===== src/rtl/led_fade_pkg.sv =====
// Shared defaults, channel state enum and saturating step helper for the LED fade PWM block.
package led_fade_pkg;

  localparam int CHANNELS_DEF = 8;
  localparam int PWM_BITS_DEF = 8;
  localparam int RAMP_DIV_DEF = 4096;
  localparam int STEP_DEF     = 1;

  // Wide enough for any practical PWM_BITS plus the saturation guard bit.
  localparam int SAT_W = 17;

  typedef enum logic [1:0] {OFF, RISING, ON, FALLING} chan_state_e;

  function automatic logic [SAT_W-1:0] sat_step(input logic [SAT_W-1:0] val,
                                                input logic [SAT_W-1:0] delta,
                                                input logic [SAT_W-1:0] max,
                                                input logic             up);
    logic [SAT_W:0] sum;
    sum = {1'b0, val} + {1'b0, delta};
    if (up) return (sum > {1'b0, max}) ? max : sum[SAT_W-1:0];
    return (val > delta) ? (val - delta) : '0;
  endfunction

endpackage


===== src/rtl/led_fade_channel.sv =====
// One fading channel: target bit, brightness level, shadow duty and PWM comparator.
// Define LED_FADE_GAMMA_EN for a square-law duty curve (one extra pipeline stage).
module led_fade_channel
  import led_fade_pkg::*;
#(
  parameter int PWM_BITS = PWM_BITS_DEF,
  parameter int STEP     = STEP_DEF
) (
  input  logic                CLK,
  input  logic                RST,
  input  logic                tick,
  input  logic                wrap,
  input  logic [PWM_BITS-1:0] pwm_cnt,
  input  logic                pattern_bit,
  input  logic                pattern_vld,
  output logic                pwm_out,
  output logic                busy_nxt
);

  localparam logic [PWM_BITS-1:0] MAX = '1;

  chan_state_e         state;
  logic                target_q, target_d;
  logic [PWM_BITS-1:0] level_q, level_d;
  logic [PWM_BITS-1:0] duty_q, duty_d, duty_src;
  logic                pwm_q, pwm_d;
  logic [SAT_W-1:0]    ramp_val;

  always_comb begin
    if (target_q) state = (level_q == MAX) ? ON  : RISING;
    else          state = (level_q == '0)  ? OFF : FALLING;
  end

`ifdef LED_FADE_GAMMA_EN
  localparam int PW = 2 * PWM_BITS;
  logic [PWM_BITS-1:0] gamma_q, gamma_d;
  logic [PW-1:0]       prod;

  // (level+1)*level / 2^PWM_BITS keeps both endpoints exact.
  always_comb begin
    prod    = (PW'(level_q) + PW'(1)) * PW'(level_q);
    gamma_d = PWM_BITS'(prod >> PWM_BITS);
  end

  always_ff @(posedge CLK) begin
    if (RST) gamma_q <= '0;
    else     gamma_q <= gamma_d;
  end

  assign duty_src = gamma_q;
`else
  assign duty_src = level_q;
`endif

  always_comb begin
    ramp_val = sat_step(SAT_W'(level_q), SAT_W'(STEP), SAT_W'(MAX), target_q);
    target_d = pattern_vld ? pattern_bit : target_q;
    level_d  = level_q;
    // A tick uses the target held before any same-cycle strobe.
    if (tick && (state == RISING || state == FALLING)) level_d = PWM_BITS'(ramp_val);
    duty_d   = wrap ? duty_src : duty_q;
    pwm_d    = (pwm_cnt < duty_q);
    busy_nxt = (level_d != (target_d ? MAX : '0));
  end

  always_ff @(posedge CLK) begin
    if (RST) begin
      target_q <= 1'b0;
      level_q  <= '0;
      duty_q   <= '0;
      pwm_q    <= 1'b0;
    end else begin
      target_q <= target_d;
      level_q  <= level_d;
      duty_q   <= duty_d;
      pwm_q    <= pwm_d;
    end
  end

  assign pwm_out = pwm_q;

  a_on_holds:  assert property (@(posedge CLK) disable iff (RST)
                                (tick && state == ON)  |=> (level_q == MAX));
  a_off_holds: assert property (@(posedge CLK) disable iff (RST)
                                (tick && state == OFF) |=> (level_q == '0));

endmodule


===== src/rtl/led_fade_pwm.sv =====
// Soft-fading PWM driver for an 8-bit blink pattern; owns the shared counters and busy flag.
// LED_FADE_GAMMA_EN selects the gamma duty curve inside each channel.
module led_fade_pwm
  import led_fade_pkg::*;
#(
  parameter int CHANNELS = CHANNELS_DEF,
  parameter int PWM_BITS = PWM_BITS_DEF,
  parameter int RAMP_DIV = RAMP_DIV_DEF,
  parameter int STEP     = STEP_DEF
) (
  input  logic                CLK,
  input  logic                RST,
  input  logic [CHANNELS-1:0] pattern_in,
  input  logic                pattern_vld,
  output logic [CHANNELS-1:0] pwm_out,
  output logic                period_start,
  output logic                busy
);

  localparam int                  PRE_W    = (RAMP_DIV > 1) ? $clog2(RAMP_DIV) : 1;
  localparam logic [PWM_BITS-1:0] CNT_LAST = PWM_BITS'((2 ** PWM_BITS) - 2);
  localparam logic [PRE_W-1:0]    PRE_LAST = PRE_W'(RAMP_DIV - 1);

  logic [PWM_BITS-1:0] pwm_cnt_q, pwm_cnt_d;
  logic [PRE_W-1:0]    pre_q, pre_d;
  logic                period_start_q, period_start_d;
  logic                busy_q, busy_d;
  logic                wrap, tick;
  logic [CHANNELS-1:0] busy_nxt;

  // Period is MAX cycles: the counter never reaches MAX, so duty MAX is always on.
  always_comb begin
    wrap           = (pwm_cnt_q == CNT_LAST);
    pwm_cnt_d      = wrap ? '0 : pwm_cnt_q + PWM_BITS'(1);
    tick           = (pre_q == PRE_LAST);
    pre_d          = tick ? '0 : pre_q + PRE_W'(1);
    period_start_d = (pwm_cnt_q == '0);
    busy_d         = |busy_nxt;
  end

  always_ff @(posedge CLK) begin
    if (RST) begin
      pwm_cnt_q      <= '0;
      pre_q          <= '0;
      period_start_q <= 1'b0;
      busy_q         <= 1'b0;
    end else begin
      pwm_cnt_q      <= pwm_cnt_d;
      pre_q          <= pre_d;
      period_start_q <= period_start_d;
      busy_q         <= busy_d;
    end
  end

  for (genvar i = 0; i < CHANNELS; i++) begin : g_ch
    led_fade_channel #(
      .PWM_BITS (PWM_BITS),
      .STEP     (STEP)
    ) u_ch (
      .CLK         (CLK),
      .RST         (RST),
      .tick        (tick),
      .wrap        (wrap),
      .pwm_cnt     (pwm_cnt_q),
      .pattern_bit (pattern_in[i]),
      .pattern_vld (pattern_vld),
      .pwm_out     (pwm_out[i]),
      .busy_nxt    (busy_nxt[i])
    );
  end

  assign period_start = period_start_q;
  assign busy         = busy_q;

endmodule


===== config.mk =====
export PLATFORM = ihp-sg13g2
export DESIGN_NAME = led_fade_pwm
export DESIGN_NICKNAME = d
export VERILOG_FILES = /design/src/rtl/led_fade_pkg.sv /design/src/rtl/led_fade_channel.sv /design/src/rtl/led_fade_pwm.sv
export SDC_FILE = /design/constraint.sdc
export NUM_CORES = 1
export LEC_CHECK = 0
export BUFFER_PORTS_ARGS = -buffer_cell sg13g2_buf_1
export CORE_ASPECT_RATIO = 2
export CORE_MARGIN = 20
export CORE_UTILIZATION = 64
export DETAILED_ROUTE_END_ITERATION = 8
export PLACE_DENSITY = 0.83
export SLEW_MARGIN = 20
export SYNTH_ARGS = -nofsm -noshare
export SYNTH_HDL_FRONTEND = slang
export SYNTH_SLANG_ARGS = --single-unit
export TNS_END_PERCENT = 50

===== constraint.sdc =====
create_clock -name CLK -period 2.07 [get_ports CLK]
set_input_delay 0.1035 -clock CLK [delete_from_list [all_inputs] [get_ports CLK]]
set_output_delay 0.1035 -clock CLK [all_outputs]
set_load 0.01 [all_outputs]

==> results of run 1 <==
layout make-up:
| type | instances | area [sq um] |
|---|---|---|
| Clock buffer | 49 | 1500 |
| Clock inverter | 6 | 32.7 |
| Fill cell | 1542 | 8610 |
| Inverter | 81 | 441 |
| Multi-Input combinational cell | 1131 | 11000 |
| Sequential cell | 166 | 8130 |
| Tie cell | 166 | 1200 |
| Timing Repair Buffer | 201 | 1560 |
registers in the layout (all words and copies together), names as in the netlist:
| name | flops |
|---|---|
| busy | 1 |
| g_ch.u_ch.duty_q | 64 |
| g_ch.u_ch.duty_src | 64 |
| g_ch.u_ch.pwm_out | 8 |
| g_ch.u_ch.target_q | 8 |
| period_start | 1 |
| pre_q | 12 |
| pwm_cnt_q | 8 |
path summary, 6_finish.rpt:
check / start / end / slack [ps] / depth (start not counted)
max: g_ch[3].u_ch.duty_src[0] / busy / 80 / 11
max reg2reg: g_ch[3].u_ch.duty_src[0] / busy / 80 / 11
min: pattern_in[4] / g_ch[4].u_ch.target_q / 20 / 4
min reg2reg: pwm_cnt_q[3] / period_start / 270 / 1
repair_timing:
item                                    4_1_cts  5_1_grt
endpoints found under the hold margin         2        0
gates resized for setup                       0       14
hold buffers                                  2        0
endpoints found under the setup margin        0        1
setup buffers                                 0       15
per-layer routing:
layer / global-route usage (%) / vias to the layer above / wire length [microns]
Metal3: 12.5 / 774 / 13500
Metal5: 0 / - / 23
Metal4: 1.11 / 8 / 4770
Metal1: - / 5770 / -
Metal2: 34.2 / 5188 / 24300
cell usage in the layout (no fill, tap or decap), types with 6 or more instances in the layout:
cell / synthesis / routed
a21o_1: 32 / 32
a21oi_1: 135 / 135
a221oi_1: 15 / 15
a22oi_1: 61 / 61
and2_1: 26 / 26
and3_1: 20 / 20
and4_1: 27 / 25
buf_1: 94 / 186
buf_16: 2 / 16
buf_2: 45 / 6
buf_8: 13 / 35
dfrbpq_1: 166 / 166
inv_1: 81 / 87
mux2_1: 11 / 11
nand2_1: 214 / 214
nand2b_1: 29 / 29
nand3_1: 53 / 53
nand3b_1: 10 / 10
nand4_1: 31 / 31
nor2_1: 131 / 130
nor2b_1: 55 / 55
nor3_1: 45 / 43
nor3_2: 4 / 6
nor4_1: 21 / 19
nor4_2: 15 / 17
o21ai_1: 109 / 109
or2_1: 21 / 21
or3_1: 15 / 15
or4_1: 11 / 11
tiehi: 1 / 166
xnor2_1: 19 / 19
xor2_1: 8 / 8
power groups by stage:
stage | Combinational [mW] | Sequential [mW] | Clock, mW
3_5_place_dp | 0.251 | 4.42 | 0
6_report | 0.268 | 4.38 | 3.38
5_1_grt | 0.299 | 4.38 | 3.54
4_1_cts | 0.257 | 4.38 | 3.40
2_1_floorplan | 0.195 | 4.41 | 0
3_3_place_gp | 0.246 | 4.42 | 0
cells by family after synthesis:
group / Yosys count
AND/OR/NAND/NOR: 735
AO/OA/AOI/OAI: 357
buffers and inverters: 251
flip-flops: 166
XOR/XNOR: 27
multiplexers: 12
other: 1
worst max-delay path: stages (launching register included):
cell	delay, ps
dfrbpq_1	250
or4_1	260
nor3_1	230
o21ai_1	130
mux2_1	180
nor4_1	190
nand2_1	120
nor4_2	120
o21ai_1	110
buf_4	100
a221oi_1	90
a21oi_1	90
stage by stage:
stage	hold slack [ps]	worst slack (ps)	area, sq um	TNS (ps)	total power, mW
global route	20.4	-23.5	23800	-23.5	8.22
global placement	248	63.4	22100	0	4.67
CTS	0.183	10.6	23700	0	8.04
detailed placement	258	39.0	22100	0	4.67
finish	20.7	81.3	23800	0	8.03
floorplan	237	326	22400	0	4.60
==> flow_summary.yaml, run 1 <==
layout:
  utilization_pct: 73.5
  layout-drive-gt1-share_pct: 5.61
  num_antenna_cells: 0
  final_cell_count_no_fill: 1800
  layout.nets: 1807
  area_growth_pct: 12.3
global_routing:
  grt_max_degree: 17
  grt_pass1_wl_microns: 67300
  grt_util_all_layers_pct: 11.3
  antenna_found_initial: 0
  overflow: 0
  grt_pass1_vias: 10600
detailed_routing:
  drc_errors: 0
  vias: 11700
  avgRoutedWirePerCell_microns: 23.7
  final_antenna_net_count: 0
  vias_per_cell: 6.52
  first_pass_iters: 5
  drt-initial-drc-count: 983
  wirelength_microns: 42600
timing:
  final-setup-viol-count: 0
  fanout_violations: 1
  slew_violations: 0
  tightestPinTransition_ps: 346
  hold_violations: 0
  skew_ps: 5.75
  finalCritPeriodShare_pct: 96.1
  slew-limit-headroom_pct: 86.2
  clock.fmax_ghz: 0.503
  fin_crit_ps: 1990
logic_synthesis:
  synth_top_area_share_pct: 38.3
  syn_inst: 1549
  synth_seq_cells: 166
  synth-xor-area-share_pct: 1.85
  yosys_warnings: 1
  post-synth-top-count-cell: "nand2_1"
  synth_comb_area_leader: "simple AND/OR/NAND/NOR gates"
  synth-compound-area-share_pct: 16.8
  synth_cell_type_count: 41
  seq_area_frac_synth_pct: 38.3
  ys.flop_type: "dfrbpq_1"
  syn_area_per_cell_sq_um: 13.7
  ys_top_cells_by_area: "dfrbpq_1, nand2_1, a21oi_1"
  syn_area_sq_um: 21200
  synthSimpleGateAreaFrac_pct: 31.8
  synth_top_area_cell: "dfrbpq_1"
  synth_mux_area_share_pct: 1.03
  synth_commonest_cells: "nand2_1, dfrbpq_1, a21oi_1"
pwr:
  p_switching_mw: 1.28
  p_int_mw: 6.75
  p_leak_nw: 654
  comb_power_share_pct: 3.3
  pwr_density_cell_nw_per_um2: 337
  ir_worst_vdd_v: 0.0479
  power.share.switching_pct: 15.9
  pwr-share-seq_pct: 54.6
  pwr-share-clk_pct: 42.1
cts:
  clock-sinks: 166
  cts_made_buffers: 49
  clkTransAtPathRegs_ps: 30
  cts-root-buf: "buf_8"
  cts_tree: "built"
  h-tree-depth: 5
  clkLatencyLatePin_ps: 370
  clock_path_buffers: 3
die:
  pin_count: 21
  die_area_sq_um: 50200
  die_h_microns: 298
  rows: 67
  taps: 0
  core_area_sq_um: 32500
  die_x_microns: 169
  initial_core_util_pct: 65.4
worst_setup_path:
  required_ps: 2320
  worstPathArrival_ps: 2240
  start_kind: "flop"
  path_max_fanout: 7
  crit_path_end_kind: "flop"
  path_class: "flop to flop"
place:
  io_buffers: 20
  gp_congestion: 0.493
  dp_hpwl_microns: 32100
  placedCellCount: 1728
flow_run:
  cap_viol_max_count: 0
outcome:
  failed_checks: "fanout limit"
  status: "finished with violations"
hold_path:
  worstHoldPathType: "input pin to flop"
No activity file was read; power rests on OpenSTA's default activity.
==> inputs of run 2 (changes only) <==
--- a/config.mk
+++ b/config.mk
@@ -6,11 +6,14 @@
 export NUM_CORES = 1
 export LEC_CHECK = 0
 export BUFFER_PORTS_ARGS = -buffer_cell sg13g2_buf_1
+export CELL_PAD_IN_SITES_DETAIL_PLACEMENT = 1
+export CELL_PAD_IN_SITES_GLOBAL_PLACEMENT = 1
 export CORE_ASPECT_RATIO = 2
 export CORE_MARGIN = 20
-export CORE_UTILIZATION = 64
+export CORE_UTILIZATION = 51
+export CTS_BUF_LIST = sg13g2_buf_4 sg13g2_buf_8
 export DETAILED_ROUTE_END_ITERATION = 8
-export PLACE_DENSITY = 0.83
+export PLACE_DENSITY_LB_ADDON = 0.1
 export SLEW_MARGIN = 20
 export SYNTH_ARGS = -nofsm -noshare
 export SYNTH_HDL_FRONTEND = slang
==> run 2 against run 1 <==
Compared with the run above: the run ends with fanout limit, setup timing unresolved; first-iteration DRC count down 20%; clock power fell by 19%; clock skew is 2.7 ps higher; fmax is 4.2% lower; sequential power hardly changed; sequential cell count did not move; combinational power grew 2%; wire length grew 14%; setup slack worse by 87 ps; critical path depth increased by 3; total power fell by 7.8%; final area shrank 0.26%; largest power group unchanged; highest routed layer unchanged.
==> flow_summary.yaml, run 2 (synthesis results as in run 1) <==
timing:
  fanout_violations: 1
  skew_ps: 8.41
  clock.fmax_ghz: 0.482
  slew-limit-headroom_pct: 85.6
  fin_crit_ps: 2080
  hold_violations: 0
  slew_violations: 0
  finalCritPeriodShare_pct: 100
  final-setup-viol-count: 1
  tns_ps: -5.81
  grt_setup_unrepaired: "true"
  fin_ws_ps: -5.81
  tightestPinTransition_ps: 361
detailed_routing:
  drt-initial-drc-count: 783
  final_antenna_net_count: 0
  wl_metal4_microns: 3410
  metal2_length_microns: 29600
  dr_wl_metal3_microns: 15700
  avgRoutedWirePerCell_microns: 26.8
  vias_per_cell: 6.39
  first_pass_iters: 5
  vias: 11600
  wirelength_microns: 48700
  drc_errors: 0
cts:
  cts-hold-fix-buffers: 0
  clkLatencyLatePin_ps: 310
  clock-sinks: 166
  clock_path_buffers: 3
  clkTransAtPathRegs_ps: 30
  cts_tree: "built"
  h-tree-depth: 5
  cts-root-buf: "buf_8"
  cts_made_buffers: 49
die:
  die_x_microns: 184
  initial_core_util_pct: 52.0
  pin_count: 21
  die_h_microns: 329
  rows: 75
  die_area_sq_um: 60500
  core_area_sq_um: 40800
  taps: 0
layout:
  multi_input_area_sq_um: 11000
  utilization_pct: 58.3
  area_growth_pct: 12.0
  seqCellArea_sq_um: 8150
  mostFrequentLayoutCell: "nand2_1"
  num_antenna_cells: 0
  final_cell_mix: "nand2_1, buf_1, tiehi, dfrbpq_1, a21oi_1"
  layout.nets: 1827
  num-fill-cells: 2991
  layout-drive-gt1-share_pct: 7.31
global_routing:
  grt_pass1_wl_microns: 73900
  antenna_found_initial: 0
  overflow: 0
  grt_max_degree: 17
  grt_util_all_layers_pct: 10.6
  grt_pass1_vias: 10900
pwr:
  p_leak_nw: 963
  pwr_density_cell_nw_per_um2: 311
  ir_worst_vdd_v: 0.00628
worst_setup_path:
  path_max_fanout: 5
  crit_path_frequent_cell: "o21ai_1"
  setup.worst_path.start: "g_ch[5].u_ch.duty_src[3]"
  r2r_setup_slack_ps: -6
  path_buf_inv: 4
  path_cells: "buf_8, nor4_2, a21o_1, a21oi_2, buf_1, o21ai_1, o21ai_1, buf_1, nor4_2, mux2_1, o21ai_1, buf_2, a221oi_1, a21oi_1"
  cp_top_family: "compound AO/OA/AOI/OAI gates"
  crit_path_end_kind: "flop"
  required_ps: 2250
  slowest_delay_ps: 260
  start_kind: "flop"
  reg2reg_depth: 14
  path_class: "flop to flop"
  r2r_start: "g_ch[5].u_ch.duty_src[3]"
  worstPathArrival_ps: 2260
  r2r-end: "busy"
  cp_slowest_cell: "nor4_2"
place:
  io_buffers: 20
  gp_congestion: 0.497
  dp_hpwl_microns: 37900
hold_path:
  worstHoldPathType: "input pin to flop"
  whs_path_depth: 4
  min_to: "g_ch[7].u_ch.target_q"
  hold_path.startpoint: "pattern_in[7]"
outcome:
  status: "finished with violations"
  failed_checks: "fanout limit, setup timing"
flow_run:
  cap_viol_max_count: 0
==> run 2: cell types whose count changed in the layout (fill, tap and decap cells not counted), sizes merged <==
cell | previous run | this run
buf | 248 | 270
dlygate4sd3 | 2 | 0
==> run 2: what timing repair did <==
item                       CTS  global route
resized for setup            2            39
setup buffers                1            33
gates cloned                 0             0
setup endpoints to repair    1             1
pin swaps                    3            36
==> run 2: worst max path at each step <==
stage | endpoint | slack [ps] | cells after the start
after detailed placement | busy | 30 | 11
final | busy | -6 | 14
after floorplan | busy | 330 | 12
after CTS | busy | 0.1 | 12
after global routing | busy | -170 | 14
after global placement | busy | 80 | 11
==> run 2: metrics by stage <==
stage	setup slack (ps)	instance area, sq um	hold slack (ps)	total power, mW	instances
global placement	79.9	22100	260	4.68	1732
detailed placement	28.5	22100	265	4.69	1732
finish	-5.81	23800	69.8	7.40	1820
CTS	0.117	23300	43.8	7.41	1788
global route	-165	23800	41.5	7.60	1820
floorplan	326	22400	237	4.60	1714
==> run 2: worst register-to-register path, stage delays in order (launching register included) <==
cell	delay (ps)
dfrbpq_2	210
buf_8	90
nor4_2	260
a21o_1	210
a21oi_2	120
buf_1	100
o21ai_1	40
o21ai_1	110
buf_1	120
nor4_2	140
mux2_1	150
o21ai_1	60
buf_2	110
a221oi_1	130
a21oi_1	100
==> run 2: final cells by class <==
| class | count | area share (%) |
|---|---|---|
| multi-input combinational | 1131 | 46.3 |
| sequential | 166 | 34.3 |
| timing repair buffer | 221 | 7.48 |
| tie | 166 | 5.07 |
| clock buffer | 49 | 4.86 |
| inverter | 81 | 1.85 |
| clock inverter | 6 | 0.137 |
==> run 2: power breakdown <==
part,switching [mW],internal [mW],total (mW)
Sequential,0.0209,4.37,4.39
Combinational,0.192,0.0816,0.274
Clock,0.994,1.74,2.74
Total,1.21,6.19,7.40
==> run 2: per-layer routing <==
metal,GRT usage (%),share of wire (%)
Metal2,32.3,61
Metal3,11.8,32
Metal5,0,0.074
Metal4,0.606,7.0
==> inputs of run 3 (changes only) <==
--- a/config.mk
+++ b/config.mk
@@ -14,6 +14,7 @@
 export CTS_BUF_LIST = sg13g2_buf_4 sg13g2_buf_8
 export DETAILED_ROUTE_END_ITERATION = 8
 export PLACE_DENSITY_LB_ADDON = 0.1
+export SETUP_SLACK_MARGIN = 0.02
 export SLEW_MARGIN = 20
 export SYNTH_ARGS = -nofsm -noshare
 export SYNTH_HDL_FRONTEND = slang
==> run 3 against run 2 <==
Compared with the run above: the flow finishes with violations (fanout limit); hold slack better by 1.4 ps; cell count about the same; clock-buffer cell count unchanged; die area unchanged; wire length down 0.25%; final area up 0.20%; combinational power about the same; via count down 0.29%; critical path type unchanged; largest power group unchanged; highest routed layer is now Metal4.
==> flow_summary.yaml, run 3 (synthesis results as in run 1) <==
worst_setup_path:
  slowest_delay_ps: 240
  path_cells: "buf_8, nor4_2, a21o_1, a21oi_2, buf_1, o21ai_1, o21ai_1, buf_1, nor4_2, mux2_1, o21ai_1, buf_2, a221oi_1, a21oi_1"
  path_class: "flop to flop"
  worstPathArrival_ps: 2180
  r2r-end: "busy"
  cp_slowest_cell: "nor4_2"
  r2r_start: "g_ch[5].u_ch.duty_src[3]"
  start_kind: "flop"
  crit_path_end_kind: "flop"
  r2r_setup_slack_ps: 70
  crit_path_frequent_cell: "o21ai_1"
  path_max_fanout: 5
  reg2reg_depth: 14
  required_ps: 2250
die:
  die_x_microns: 184
  rows: 75
  core_area_sq_um: 40800
  initial_core_util_pct: 52.0
  die_h_microns: 329
  taps: 0
  die_area_sq_um: 60500
  pin_count: 21
global_routing:
  antenna_found_initial: 0
  grt_util_all_layers_pct: 10.6
  grt_max_degree: 17
  grt_pass1_wl_microns: 74100
  grt_pass1_vias: 10900
  overflow: 0
pwr:
  power.share.switching_pct: 16.3
  pwr-share-clk_pct: 36.9
  pwr_density_cell_nw_per_um2: 310
  p_int_mw: 6.19
  p_leak_nw: 964
  p_switching_mw: 1.20
  pwr-share-seq_pct: 59.4
  ir_worst_vdd_v: 0.00764
  comb_power_share_pct: 3.7
  total_power_mw: 7.39
detailed_routing:
  avgRoutedWirePerCell_microns: 26.7
  drt-initial-drc-count: 836
  vias_per_cell: 6.37
  metal2_length_microns: 29400
  wl_metal4_microns: 3510
  first_pass_iters: 4
  vias: 11600
  drc_errors: 0
  final_antenna_net_count: 0
  dr_wl_metal3_microns: 15700
  wirelength_microns: 48600
timing:
  final-setup-viol-count: 0
  tns_ps: 0
  fin_crit_ps: 2000
  fin_hold_ws_ps: 71.2
  clock.fmax_ghz: 0.500
  hold_violations: 0
  fin_ws_ps: 70.2
  finalCritPeriodShare_pct: 96.6
  grt_setup_unrepaired: "true"
  slew-limit-headroom_pct: 85.3
  tightestPinTransition_ps: 369
  fanout_violations: 1
  slew_violations: 0
  skew_ps: 7.33
place:
  place_area_sq_um: 22100
  gp_congestion: 0.497
  pre_cts_ws_ps: 28.5
  dp_hpwl_microns: 37900
  placedCellCount: 1732
  io_buffers: 20
cts:
  clock_path_buffers: 3
  clkTransAtPathRegs_ps: 30
  cts_made_buffers: 49
  clkLatencyLatePin_ps: 310
  clock-sinks: 166
  cts_tree: "built"
  cts-root-buf: "buf_8"
  h-tree-depth: 5
outcome:
  failed_checks: "fanout limit"
  status: "finished with violations"
hold_path:
  worstHoldPathType: "input pin to flop"
  min_to: "g_ch[7].u_ch.target_q"
  whs_path_depth: 4
  hold_path.startpoint: "pattern_in[7]"
layout:
  area_growth_pct: 12.2
  num-fill-cells: 2975
  mostFrequentLayoutCell: "nand2_1"
  final_cell_area_sq_um: 23800
  multi_input_area_sq_um: 11000
  utilization_pct: 58.4
  num_antenna_cells: 0
  final_cell_count_no_fill: 1821
  layout-drive-gt1-share_pct: 7.36
  final_cell_mix: "nand2_1, buf_1, tiehi, dfrbpq_1, a21oi_1"
  seqCellArea_sq_um: 8150
  layout.nets: 1828
flow_run:
  cap_viol_max_count: 0
[run 3: cell count changes in the layout (fill, tap and decap cells not counted), sizes merged]
cell | before | now
buf | 270 | 271
[run 3: worst max path at each step]
stage | start | to | slack, ps | cells past startpoint
floorplan | pre_q[0] | busy | 330 | 12
detailed placement | g_ch[5].u_ch.duty_src[1] | busy | 30 | 11
global placement | g_ch[5].u_ch.duty_src[1] | busy | 80 | 11
CTS | pre_q[0] | busy | 20 | 11
global route | g_ch[5].u_ch.duty_src[3] | busy | -100 | 13
finish | g_ch[5].u_ch.duty_src[3] | busy | 70 | 14
[run 3: layer usage]
layer | GRT usage, % | vias to the layer above | share of wire (%)
Metal5 | 0 | - | 0
Metal4 | 0.606 | 0 | 7.2
Metal3 | 11.8 | 480 | 32
Metal2 | 32.3 | 5291 | 60
Metal1 | - | 5826 | -
[run 3: cell type report]
type,count,area share [%]
sequential,166,34.2
clock buffer,49,4.85
inverter,81,1.85
tie,166,5.06
multi-input combinational,1131,46.3
clock inverter,6,0.137
timing repair buffer,222,7.64
[run 3: critical path, delay by kind of cell (launching register included)]
| kind | cells | cell delay (ps) |
|---|---|---|
| flip-flops | 1 | 210 |
| multiplexers | 1 | 160 |
| AND/OR/NAND/NOR | 2 | 370 |
| buffers and inverters | 4 | 400 |
| AO/OA/AOI/OAI | 7 | 720 |
[run 3: power by group through the flow]
stage | Clock, mW | Sequential [mW] | Combinational, mW
after floorplan | 0 | 4.41 | 0.195
after global placement | 0 | 4.42 | 0.255
after detailed placement | 0 | 4.43 | 0.262
after CTS | 2.76 | 4.39 | 0.264
after global routing | 2.90 | 4.39 | 0.307
final | 2.73 | 4.39 | 0.272
[run 3: repair_timing]
action / 4_1_cts / 5_1_grt
gates cloned: 0 / 0
setup buffers: 4 / 30
pin swaps: 6 / 33
setup endpoints to repair: 1 / 1
resized for setup: 5 / 35
endpoints found under the hold margin: 0 / 0
hold buffers: 0 / 0
